## src/rtl/div_share_pkg.sv

```systemverilog
// Shared types for the divider-sharing controller: FSM states and response error codes.
package div_share_pkg;

  typedef enum logic [2:0] {
    IDLE,
    ISSUE,
    WAIT,
    RESP,
    DRAIN
  } state_t;

  typedef logic [1:0] err_t;

  localparam err_t ERR_OK      = 2'b00;
  localparam err_t ERR_DIV0    = 2'b01;
  localparam err_t ERR_TIMEOUT = 2'b10;

endpackage

```

## src/rtl/rr_arbiter.sv

```systemverilog
// Combinational round-robin arbiter: first set request at or after ptr_i, wrapping.
module rr_arbiter #(
  parameter int unsigned N_REQ = 2
) (
  input  logic [N_REQ-1:0]         req_i,
  input  logic [$clog2(N_REQ)-1:0] ptr_i,
  input  logic                     en_i,
  output logic [N_REQ-1:0]         gnt_o,
  output logic [$clog2(N_REQ)-1:0] idx_o
);

  localparam int unsigned IdxW = $clog2(N_REQ);

  logic            found;
  logic [IdxW-1:0] pos;

  always_comb begin
    gnt_o = '0;
    idx_o = '0;
    found = 1'b0;
    pos   = '0;
    for (int unsigned i = 0; i < N_REQ; i++) begin
      pos = IdxW'((32'(ptr_i) + i) % N_REQ);
      if (en_i && !found && req_i[pos]) begin
        found      = 1'b1;
        gnt_o[pos] = 1'b1;
        idx_o      = pos;
      end
    end
  end

endmodule

```

## src/rtl/div_share_ctrl.sv

```systemverilog
// Shares one sequential divider among N_REQ requesters, one transaction at a time,
// with divide-by-zero bypass and a start-to-done timeout.
module div_share_ctrl
  import div_share_pkg::*;
#(
  parameter int unsigned N_REQ   = 2,
  parameter int unsigned W       = 32,
  parameter int unsigned TIMEOUT = 64
) (
  input  logic               clk_i,
  input  logic               reset_ni,
  input  logic [N_REQ-1:0]   req_i,
  input  logic [N_REQ*W-1:0] dividend_i,
  input  logic [N_REQ*W-1:0] divisor_i,
  output logic [N_REQ-1:0]   gnt_o,
  output logic [N_REQ-1:0]   resp_valid_o,
  output logic [W-1:0]       quotient_o,
  output logic [1:0]         err_o,
  output logic               busy_o,
  output logic               div_start_o,
  output logic [W-1:0]       div_dividend_o,
  output logic [W-1:0]       div_divisor_o,
  input  logic [W-1:0]       div_quotient_i,
  input  logic               div_done_i
);

  localparam int unsigned IdxW = $clog2(N_REQ);
  localparam int unsigned CntW = $clog2(TIMEOUT) + 1;

  state_t          state_q;
  logic [IdxW-1:0] rr_ptr_q;
  logic [IdxW-1:0] owner_q;
  logic [W-1:0]    dividend_q;
  logic [W-1:0]    divisor_q;
  logic [W-1:0]    quotient_q;
  err_t            err_q;
  logic [CntW-1:0] cnt_q;

  logic            arb_en;
  logic [IdxW-1:0] arb_idx;

  // Gating with reset keeps gnt_o low while held in reset even if requests are up.
  assign arb_en = (state_q == IDLE) && reset_ni;

  rr_arbiter #(
    .N_REQ(N_REQ)
  ) u_arb (
    .req_i(req_i),
    .ptr_i(rr_ptr_q),
    .en_i (arb_en),
    .gnt_o(gnt_o),
    .idx_o(arb_idx)
  );

  assign resp_valid_o   = (state_q == RESP) ? (N_REQ'(1) << owner_q) : '0;
  assign div_start_o    = (state_q == ISSUE) && (divisor_q != '0);
  assign busy_o         = (state_q != IDLE);
  assign quotient_o     = quotient_q;
  assign err_o          = err_q;
  assign div_dividend_o = dividend_q;
  assign div_divisor_o  = divisor_q;

  always_ff @(posedge clk_i or negedge reset_ni) begin
    if (!reset_ni) begin
      state_q    <= IDLE;
      rr_ptr_q   <= '0;
      owner_q    <= '0;
      dividend_q <= '0;
      divisor_q  <= '0;
      quotient_q <= '0;
      err_q      <= ERR_OK;
      cnt_q      <= '0;
    end else begin
      unique case (state_q)
        IDLE: begin
          if (|gnt_o) begin
            dividend_q <= dividend_i[arb_idx*W +: W];
            divisor_q  <= divisor_i[arb_idx*W +: W];
            owner_q    <= arb_idx;
            rr_ptr_q   <= (arb_idx == IdxW'(N_REQ - 1)) ? '0 : arb_idx + IdxW'(1);
            state_q    <= ISSUE;
          end
        end
        ISSUE: begin
          if (divisor_q == '0) begin
            quotient_q <= '0;
            err_q      <= ERR_DIV0;
            state_q    <= RESP;
          end else begin
            cnt_q   <= '0;
            state_q <= WAIT;
          end
        end
        WAIT: begin
          if (div_done_i) begin
            quotient_q <= div_quotient_i;
            err_q      <= ERR_OK;
            state_q    <= RESP;
          end else if (cnt_q == CntW'(TIMEOUT - 1)) begin
            quotient_q <= '0;
            err_q      <= ERR_TIMEOUT;
            state_q    <= DRAIN;
          end else begin
            cnt_q <= cnt_q + CntW'(1);
          end
        end
        RESP: state_q <= IDLE;
        // Swallow the late done so it cannot be credited to the next owner.
        DRAIN: if (div_done_i) state_q <= IDLE;
        default: state_q <= IDLE;
      endcase
    end
  end

endmodule

```

## config.mk

```make
export PLATFORM = ihp-sg13g2
export DESIGN_NAME = div_share_ctrl
export DESIGN_NICKNAME = d
export VERILOG_FILES = /design/src/rtl/div_share_pkg.sv /design/src/rtl/rr_arbiter.sv /design/src/rtl/div_share_ctrl.sv
export SDC_FILE = /design/constraint.sdc
export NUM_CORES = 1
export LEC_CHECK = 0
export ABC_AREA = 1
export BUFFER_PORTS_ARGS = -buffer_cell sg13g2_buf_2
export CORE_MARGIN = 22
export CORE_UTILIZATION = 35
export DETAILED_ROUTE_END_ITERATION = 10
export GPL_ROUTABILITY_DRIVEN = 0
export PLACE_DENSITY = 0.64
export SYNTH_ARGS = -nofsm -noshare
export SYNTH_HDL_FRONTEND = slang
export SYNTH_SLANG_ARGS = --single-unit
export TNS_END_PERCENT = 5
```

## constraint.sdc

```tcl
create_clock -name clk_i -period 1.4 [get_ports clk_i]
set_clock_uncertainty 0.15 [all_clocks]
set_input_delay 0.21 -clock clk_i [delete_from_list [all_inputs] [get_ports clk_i]]
set_output_delay 0.21 -clock clk_i [all_outputs]
set_load 0.03 [all_outputs]
```

==> results of run 1 <==
## layer usage
layer	part of all wire	track usage	vias up	routed length, um
Metal4	0.079	0.0101	8	2750
Metal2	0.46	0.246	3049	16000
Metal3	0.46	0.168	356	15800
Metal5	0.0012	0	-	41
Metal1	-	-	3151	-
## cell type report
type                       instances  area (sq um)  share of cell area
multi-input combinational        458          3770               0.229
timing repair buffer             554          6460               0.392
clock inverter                     2          10.9            0.000660
inverter                          13          81.6             0.00495
clock buffer                      17           749              0.0455
sequential                       110          5410               0.328
## worst min-delay path: cells and delay by family
family,cells,cell delay [ns]
buffers and inverters,1,0.06
AND/OR/NAND/NOR,3,0.17
## sequential cells by signal, indices dropped and copies added (netlist names)
register        cells
div_dividend_o     32
div_divisor_o      32
quotient_o         32
cnt_q               7
state_q             3
err_o               2
owner_q             1
rr_ptr_q            1
## logic make-up (layout without fill, tap and decap cells)
logic type | count (synthesis) | count (layout) | share of synthesized area
AOI/OAI and AO/OA | 107 | 107 | 0.103
buffers and inverters | 52 | 586 | 0.0514
DFF | 110 | 110 | 0.567
and+or+nand+nor | 351 | 351 | 0.279
## Yosys cell counts
cell type  count
nor2b_2        1
a21o_1         1
nor2_2         3
nand2_2        4
nor4_1         2
dfrbpq_1     110
nand4_1        1
buf_8          5
nand2b_2       1
buf_4          3
nand3_1       23
inv_2          4
buf_2         13
nor2_1        83
o21ai_1       53
inv_1          9
nor3_1         6
nand2_1      226
a21oi_1       53
nand2b_1       1
buf_1         18
## metrics by stage
step	power (uW)	utilization
3_3_place_gp	11800	0.471
2_1_floorplan	9590	-
3_5_place_dp	11900	0.471
6_report	15300	0.616
4_1_cts	15000	0.609
5_1_grt	16000	0.616
## repair_timing
| action | in CTS | in global routing |
|---|---|---|
| hold endpoints to repair | 96 | 0 |
| setup buffers | 19 | 3 |
| pin swaps | 8 | 19 |
| hold buffers | 158 | 0 |
| gates cloned | 0 | 0 |
| endpoints found under the setup margin | 27 | 109 |
| gates resized for setup | 36 | 54 |
## power breakdown
part	switching, uW	total (uW)	internal [uW]
clock	871	2590	1710
sequential	544	6840	6300
combinational	3540	5870	2340
total	4950	15300	10300
## worst max-delay path by stage
| stage | start | end | depth (start not counted) |
|---|---|---|---|
| after floorplan | state_q[2]$_DFFE_PN0P_ | gnt_o[1] | 9 |
| after global routing | state_q[0]$_DFFE_PN0P_ | gnt_o[0] | 8 |
| after CTS | state_q[2]$_DFFE_PN0P_ | gnt_o[0] | 8 |
| after global placement | div_divisor_o[6]$_DFFE_PN0P_ | quotient_o[20]$_DFFE_PN0P_ | 12 |
| after detailed placement | state_q[0]$_DFFE_PN0P_ | div_dividend_o[26]$_DFFE_PN0P_ | 11 |
| final | state_q[0]$_DFFE_PN0P_ | gnt_o[0] | 8 |
==> results.md, run 1 <==
* Unrepaired setup endpoints after global routing: yes
* Syn-to-layout area delta at 73.5%
* Post-Syn Area at 9500 sq um
* Total number of vias at 6564
* Max-fanout violation count at 1
* CTS root buf: buf_8
* Setup tns final at -0.246 ns
* Reg clk slew, reported paths at 0.03 ns
* # fillers at 1276
* First-pass DRT Iterations at 5
* Worst setup EP type: output pin
* Setup WS pre-CTS at -0.107 ns
* Routed WL at 34700 um
* Most frequent cells in the layout: buf_2 (284), nand2_1 (221), dlygate4sd3_1 (158)
* Final Instance Area at 16500 sq um
* Vias in the first global route at 6715
* Hold Crit Class: primary input to flop
* Full die area at 43600 sq um
* CP top delay family: simple AND/OR/NAND/NOR gates
* CTS max path bufs at 2
* Warnings from Yosys at 1
* Reg2reg path depth at 16
* Worst setup margin at -0.0698 ns
* Pins Over Slew Limit at 0
* CP arrival at 1.11 ns
* Number of diodes at 0
* Top Ports at 269
* Hold Crit Start: div_done_i
* # Taps at 0
* Cell mode on critical path: nor2_2
* Crit Path Max Fanout at 3
* Cell variety after synth at 21
* R2r startpoint: state_q[0]$_DFFE_PN0P_
* Period utilization at 1.05
* Post-synthesis sequential area ratio at 0.567
* Placed cell area at 12600 sq um
* Most common cell after layout, fill and taps aside: buf_2
* CP Launch Type: flop
* H-Tree Level Count at 4
* First-pass GRT wire length at 49800 um
* Fmax at 0.680 GHz
* Port buffer count at 268
* CP required at 1.04 ns
* Placed cell count at 959
* Congestion Overflow GR at 0
* Peak supply drop at 17000 uV
* Yosys top cell area share at 0.567
* Syn Nets at 785
* Drt initial violations at 526
* Post-DP HPWL at 22900 um
* Hold WS at 0.0225 ns
* CTS tree: built
* Largest net degree at the start of global routing at 17
* Top cells by area, synth: dfrbpq_1 (57%), nand2_1 (17%), nor2_1 (6.3%), a21oi_1 (5.1%), o21ai_1 (5.1%)
* Clock sink total at 110
* Leakage at 0.820 uW
* Final min period at 1.47 ns
* CP max stage delay at 0.19 ns
* Final ANT Viol Nets at 0
* Residual DRC at 0
* DR vias/cell at 5.69
* FF+latch count, synth at 110
* Initial Util at 0.355
* Cell Chain, Critical Path: nor2_2 > nand2_2 > inv_2 > nand2_2 > nor2_2 > buf_2 > nor2_2 > buf_8
* Status: finished with violations
* Hold EP: err_o[1]$_DFFE_PN0P_
* Core area at 26800 sq um
* Failing checks: fanout limit, setup timing
* Max_cap viols at 0
* CP bufs+invs at 3
* Post-Syn Area per Cell at 15.3 sq um
* Slew HR at 0.904
* Pwr Density at 928 nW/um^2
* Worst path slowest cell: dfrbpq_2
* Row cnt at 43
* Yosys top cell by area: dfrbpq_1
* Fin cells at 1154
* Gr usage total at 0.104
* Crit Path Class: flop to output pin
* Final setup fails at 9
* Die width at 209 um
* Cells after Synth at 620
* RR Endpoint: state_q[0]$_DFFE_PN0P_
* Worst R2R Setup Slack at -0.03 ns
* Slew at the pin closest to its max-slew limit at 0.239 ns
* Inserted Clock Buffers at 17
* Clk Latency, worst-skew pair at 0.30 ns
* Hold path cells at 4
* Layout cell share with drive strength beyond 1 at 0.342
* WL/cell at 30.0 um
* Layout net count at 1319
* Hold Vio Cnt, Final at 0
* Die Y at 209 um
* Initial antenna violation count at 0
No activity file was read; power rests on OpenSTA's default activity.
==> inputs of run 2 (changes only) <==
- CORE_MARGIN: 22 -> 30
==> run 2 against run 1 <==
The flow still finishes with violations (fanout limit, setup timing). Die area up 16%. Sequential cell count unchanged. Non-clock buffer count down 11. Via count down 2.7%. Combinational power down 0.9%. Final area down 0.61%. Total power up 0.32%. Sequential share of layout area up 0.40 points. Largest cell class unchanged.
==> results.md, run 2 (same netlist as run 1, synthesis figures left out) <==
* Most frequent cells in the layout: buf_2 (285), nand2_1 (214), dlygate4sd3_1 (158)
* CP max stage delay at 0.19 ns
* Worst setup EP type: output pin
* CP required at 1.04 ns
* Core area at 26700 sq um
* Post-DP HPWL at 25300 um
* Row cnt at 43
* Reg2reg path depth at 11
* WL/cell at 31.1 um
* Slew HR at 0.900
* Syn-to-layout area delta at 72.4%
* Vias in the first global route at 6573
* Layout cell share with drive strength beyond 1 at 0.359
* Fin cells at 1143
* CP top delay family: buffers and inverters
* Worst setup margin at -0.0754 ns
* Final ANT Viol Nets at 0
* Residual DRC at 0
* Worst path slowest cell: dfrbpq_2
* Cell mode on critical path: buf_1
* Number of diodes at 0
* Full die area at 50500 sq um
* Routed WL at 35500 um
* CP Launch Type: flop
* Unrepaired setup endpoints after global routing: yes
* Largest net degree at the start of global routing at 17
* CTS max path bufs at 2
* Clk Latency, worst-skew pair at 0.30 ns
* Failing checks: fanout limit, setup timing
* Inserted Clock Buffers at 17
* Port buffer count at 268
* Final core occ at 0.614
* DR vias/cell at 5.59
* Crit Path Class: flop to output pin
* Initial antenna violation count at 0
* Placed cell count at 943
* Status: finished with violations
* Hold Crit Start: divisor_i[63]
* Layout net count at 1308
* Die Y at 225 um
* Die width at 225 um
* CP arrival at 1.12 ns
* CTS tree: built
* Period utilization at 1.05
* Pwr Density at 937 nW/um^2
* Hold path cells at 3
* # Taps at 0
* Reg clk slew, reported paths at 0.03 ns
* Congestion Overflow GR at 0
* Gr usage total at 0.0907
* Most common cell after layout, fill and taps aside: buf_2
* First-pass DRT Iterations at 5
* CP bufs+invs at 7
* Initial Util at 0.356
* Worst R2R Setup Slack at -0.03 ns
* Final min period at 1.48 ns
* Peak supply drop at 11100 uV
* Crit Path Max Fanout at 2
* CTS root buf: buf_8
* Slew at the pin closest to its max-slew limit at 0.251 ns
* Setup tns final at -0.319 ns
* First-pass GRT wire length at 51000 um
* Total chip power at 15400 uW
* Hold Crit Class: primary input to flop
* Cell Chain, Critical Path: nor2_2 > nand2_2 > buf_1 > buf_1 > buf_1 > buf_1 > buf_1 > buf_1 > buf_4
* RR Endpoint: div_divisor_o[20]$_DFFE_PN0P_
* Pins Over Slew Limit at 0
* Drt initial violations at 380
* Max-fanout violation count at 1
* Top Ports at 269
* R2r startpoint: state_q[2]$_DFFE_PN0P_
* Setup WS pre-CTS at 0.00957 ns
* Fmax at 0.678 GHz
* H-Tree Level Count at 4
* Clock sink total at 110
* Total number of vias at 6385
* Hold Vio Cnt, Final at 0
* Hold EP: div_divisor_o[31]$_DFFE_PN0P_
* Max_cap viols at 0
* Final setup fails at 11
* Leakage at 0.817 uW
run 2: cell count changes in the layout (fill, tap and decap cells not counted), moves of 2 or more:
cell      before  now
buf_1         77   65
dfrbpq_1     101   83
dfrbpq_2       9   27
nand2_1      221  214
buf_4         11   14
nor2_1        55   64
buf_8         24   21
nand2_2        9   16
nor2_2        31   22
a21oi_1       51   53
a21oi_2        2    0
run 2: metrics by stage:
stage	cell area, sq um	hold slack, ns
6_report	16400	0.0257
5_1_grt	16400	0.00490
4_1_cts	16200	0.00299
3_5_place_dp	12500	0.129
3_3_place_gp	12500	0.125
2_1_floorplan	9500	0.135
run 2: cell type report:
cell class	count	area, sq um
Multi-Input combinational cell	458	3740
Fill cell	1293	10300
Inverter	13	83.5
Clock inverter	2	10.9
Timing Repair Buffer	543	6360
Clock buffer	17	749
Sequential cell	110	5440
run 2: worst max path at each step:
| stage | start | endpoint | slack, ns | cells past startpoint |
|---|---|---|---|---|
| floorplan | state_q[2]$_DFFE_PN0P_ | gnt_o[1] | 0.02 | 9 |
| global placement | div_divisor_o[2]$_DFFE_PN0P_ | quotient_o[16]$_DFFE_PN0P_ | 0.03 | 12 |
| detailed placement | div_divisor_o[12]$_DFFE_PN0P_ | quotient_o[16]$_DFFE_PN0P_ | 0.01 | 12 |
| CTS | state_q[2]$_DFFE_PN0P_ | gnt_o[0] | -0.08 | 8 |
| global route | state_q[2]$_DFFE_PN0P_ | gnt_o[0] | -0.16 | 8 |
| finish | state_q[2]$_DFFE_PN0P_ | busy_o | -0.08 | 9 |
run 2: worst register-to-register path, stage by stage (launching register included):
cell and delay [ns]:
dfrbpq_2 0.19, nor2_2 0.07, nand2_2 0.06, inv_2 0.05, nand2_2 0.06, nor2_2 0.09
buf_4 0.12, buf_4 0.11, buf_8 0.09, buf_1 0.10, a21oi_1 0.06, o21ai_1 0.13
run 2: power breakdown:
part,internal [uW],total [uW],switching (uW)
Sequential,6340,6930,587
Clock,1710,2600,887
Combinational,2290,5820,3520
Total,10400,15400,5000
run 2: timing repair:
item,4_1_cts,5_1_grt
gates resized for setup,67,37
hold buffers,158,0
hold endpoints to repair,97,0
setup endpoints to repair,16,108
setup buffers,24,0
pin swaps,19,3
run 2: routing by layer:
layer	track usage	routed length [um]	vias up
Metal1	-	-	3133
Metal3	0.154	17000	247
Metal4	0.00357	1580	10
Metal2	0.209	16700	2995
Metal5	0.00129	162	-
==> inputs of run 3 (changes only) <==
- clock period: 1.4 -> 1.6 ns (I/O delays scaled with it)
==> run 3 against run 2 <==
The run ends with fanout limit unresolved. Non-clock buffer count fell by 84. Total power decreased by 18%. First-iteration DRC count fell by 11%. Final cell count shrank 7.3%. Clock-buffer cell count unchanged. Sequential share of layout area is 3.3 points higher. Critical endpoint is now gnt_o[0].
==> results.md, run 3 (same netlist as run 1, synthesis figures left out) <==
* Status: finished with violations
* Failing checks: fanout limit
* Core area at 26700 sq um
* Clock sink total at 110
* Hold EP: div_divisor_o[4]$_DFFE_PN0P_
* Crit Path Class: flop to output pin
* Initial antenna violation count at 0
* Reg clk slew, reported paths at 0.03 ns
* Hold WS at 0.0125 ns
* CTS root buf: buf_8
* Sequential cell area at 5390 sq um
* Most frequent cells in the layout: buf_2 (279), nand2_1 (222), dfrbpq_1 (109)
* Pwr Density at 858 nW/um^2
* Layout cell share with drive strength beyond 1 at 0.313
* Area of the multi-input gates at 3670 sq um
* Full die area at 50500 sq um
* Final Instance Area at 14800 sq um
* Vias in the first global route at 6046
* # Taps at 0
* Worst setup margin at 0.0881 ns
* First-pass GRT wire length at 45100 um
* Largest net degree at the start of global routing at 17
* R2r startpoint: state_q[0]$_DFFE_PN0P_
* Inserted Clock Buffers at 17
* Layout net count at 1224
* Worst R2R Setup Slack at 0.16 ns
* Period utilization at 0.945
* Number of diodes at 0
* Clk Latency, worst-skew pair at 0.30 ns
* Fmax at 0.661 GHz
* Routed WL at 31700 um
* Cell Chain, Critical Path: nor2_2 > nand2_2 > inv_2 > nand2_2 > nor2_2 > nor2_2 > nor2_2 > buf_4
* Post-DP HPWL at 25100 um
* CP max stage delay at 0.18 ns
* Worst setup EP type: output pin
* Crit Path Max Fanout at 4
* CTS max path bufs at 2
* Residual DRC at 0
* Final setup fails at 0
* Hold Vio Cnt, Final at 0
* Slew at the pin closest to its max-slew limit at 0.339 ns
* Initial Util at 0.356
* Max_cap viols at 0
* Gr usage total at 0.0808
* Die width at 225 um
* Hold path cells at 3
* Die Y at 225 um
* RR Endpoint: div_dividend_o[22]$_DFFE_PN0P_
* Congestion Overflow GR at 0
* Peak supply drop at 8990 uV
* Top Ports at 269
* Drt initial violations at 337
* First-pass DRT Iterations at 4
* Pins Over Slew Limit at 0
* # fillers at 1404
* Unrepaired setup endpoints after global routing: yes
* Max-fanout violation count at 1
* Placed cell area at 12200 sq um
* Final min period at 1.51 ns
* Slew HR at 0.865
* DR vias/cell at 5.39
* CTS tree: built
* Syn-to-layout area delta at 55.3%
* CP Launch Type: flop
* Port buffer count at 268
* Hold Crit Start: divisor_i[36]
* Cell mode on critical path: nor2_2
* Leakage at 0.879 uW
* Reg2reg path depth at 10
* Worst path slowest cell: dfrbpq_1
* H-Tree Level Count at 4
* Most common cell after layout, fill and taps aside: buf_2
* Final ANT Viol Nets at 0
* Setup WS pre-CTS at 0.104 ns
* WL/cell at 29.9 um
* Row cnt at 43
* Hold Crit Class: primary input to flop
* Total number of vias at 5706
* CP required at 1.21 ns
* CP arrival at 1.12 ns
-- run 3: critical path, delay by kind of cell (launching register included) --
kind / cells / cell delay, ns
flops: 1 / 0.18
simple gates: 6 / 0.44
buf+inv: 2 / 0.20
-- run 3: through the flow --
step / TNS (ns) / total power [uW] / instances / util
finish: 0 / 12700 / 1059 / 0.553
global route: -0.0235 / 13200 / 1059 / 0.553
CTS: 0 / 12700 / 1057 / 0.550
detailed placement: 0 / 10200 / 931 / 0.457
global placement: 0 / 10200 / 931 / 0.457
floorplan: 0 / 8390 / 620 / -
-- run 3: power by group --
group | switching (uW) | internal, uW
logic | 2820 | 1570
clock network | 770 | 1500
registers | 507 | 5490
total | 4090 | 8560
-- run 3: cell type report --
cell class / instances / share of cell area
Clock buffer: 17 / 0.0508
Clock inverter: 2 / 0.000738
Inverter: 13 / 0.00529
Multi-Input combinational cell: 458 / 0.249
Sequential cell: 110 / 0.365
Timing Repair Buffer: 459 / 0.329
-- run 3: layer usage --
metal / track usage / vias to the layer above / wire length, um
Metal4: 0.00272 / 4 / 1040
Metal3: 0.147 / 136 / 16100
Metal1: - / 2955 / -
Metal2: 0.176 / 2611 / 14600
Metal5: 0 / - / 4
-- run 3: what timing repair did --
item | CTS | global route
pin swaps | 3 | 4
gates resized for setup | 2 | 16
setup buffers | 3 | 2
hold endpoints to repair | 77 | 0
hold buffers | 104 | 0
endpoints found under the setup margin | 2 | 25
-- run 3: worst max path at each step --
stage                                       start  slack (ns)                             end
global route               state_q[1]$_DFFE_PN0P_       -0.02                        gnt_o[0]
CTS                        state_q[0]$_DFFE_PN0P_      0.0004                        gnt_o[0]
detailed placement                       reset_ni        0.10  div_dividend_o[22]$_DFFE_PN0P_
floorplan                  state_q[2]$_DFFE_PN0P_        0.19                        gnt_o[1]
finish                     state_q[0]$_DFFE_PN0P_        0.09                        gnt_o[0]
global placement    div_divisor_o[31]$_DFFE_PN0P_        0.12      quotient_o[16]$_DFFE_PN0P_
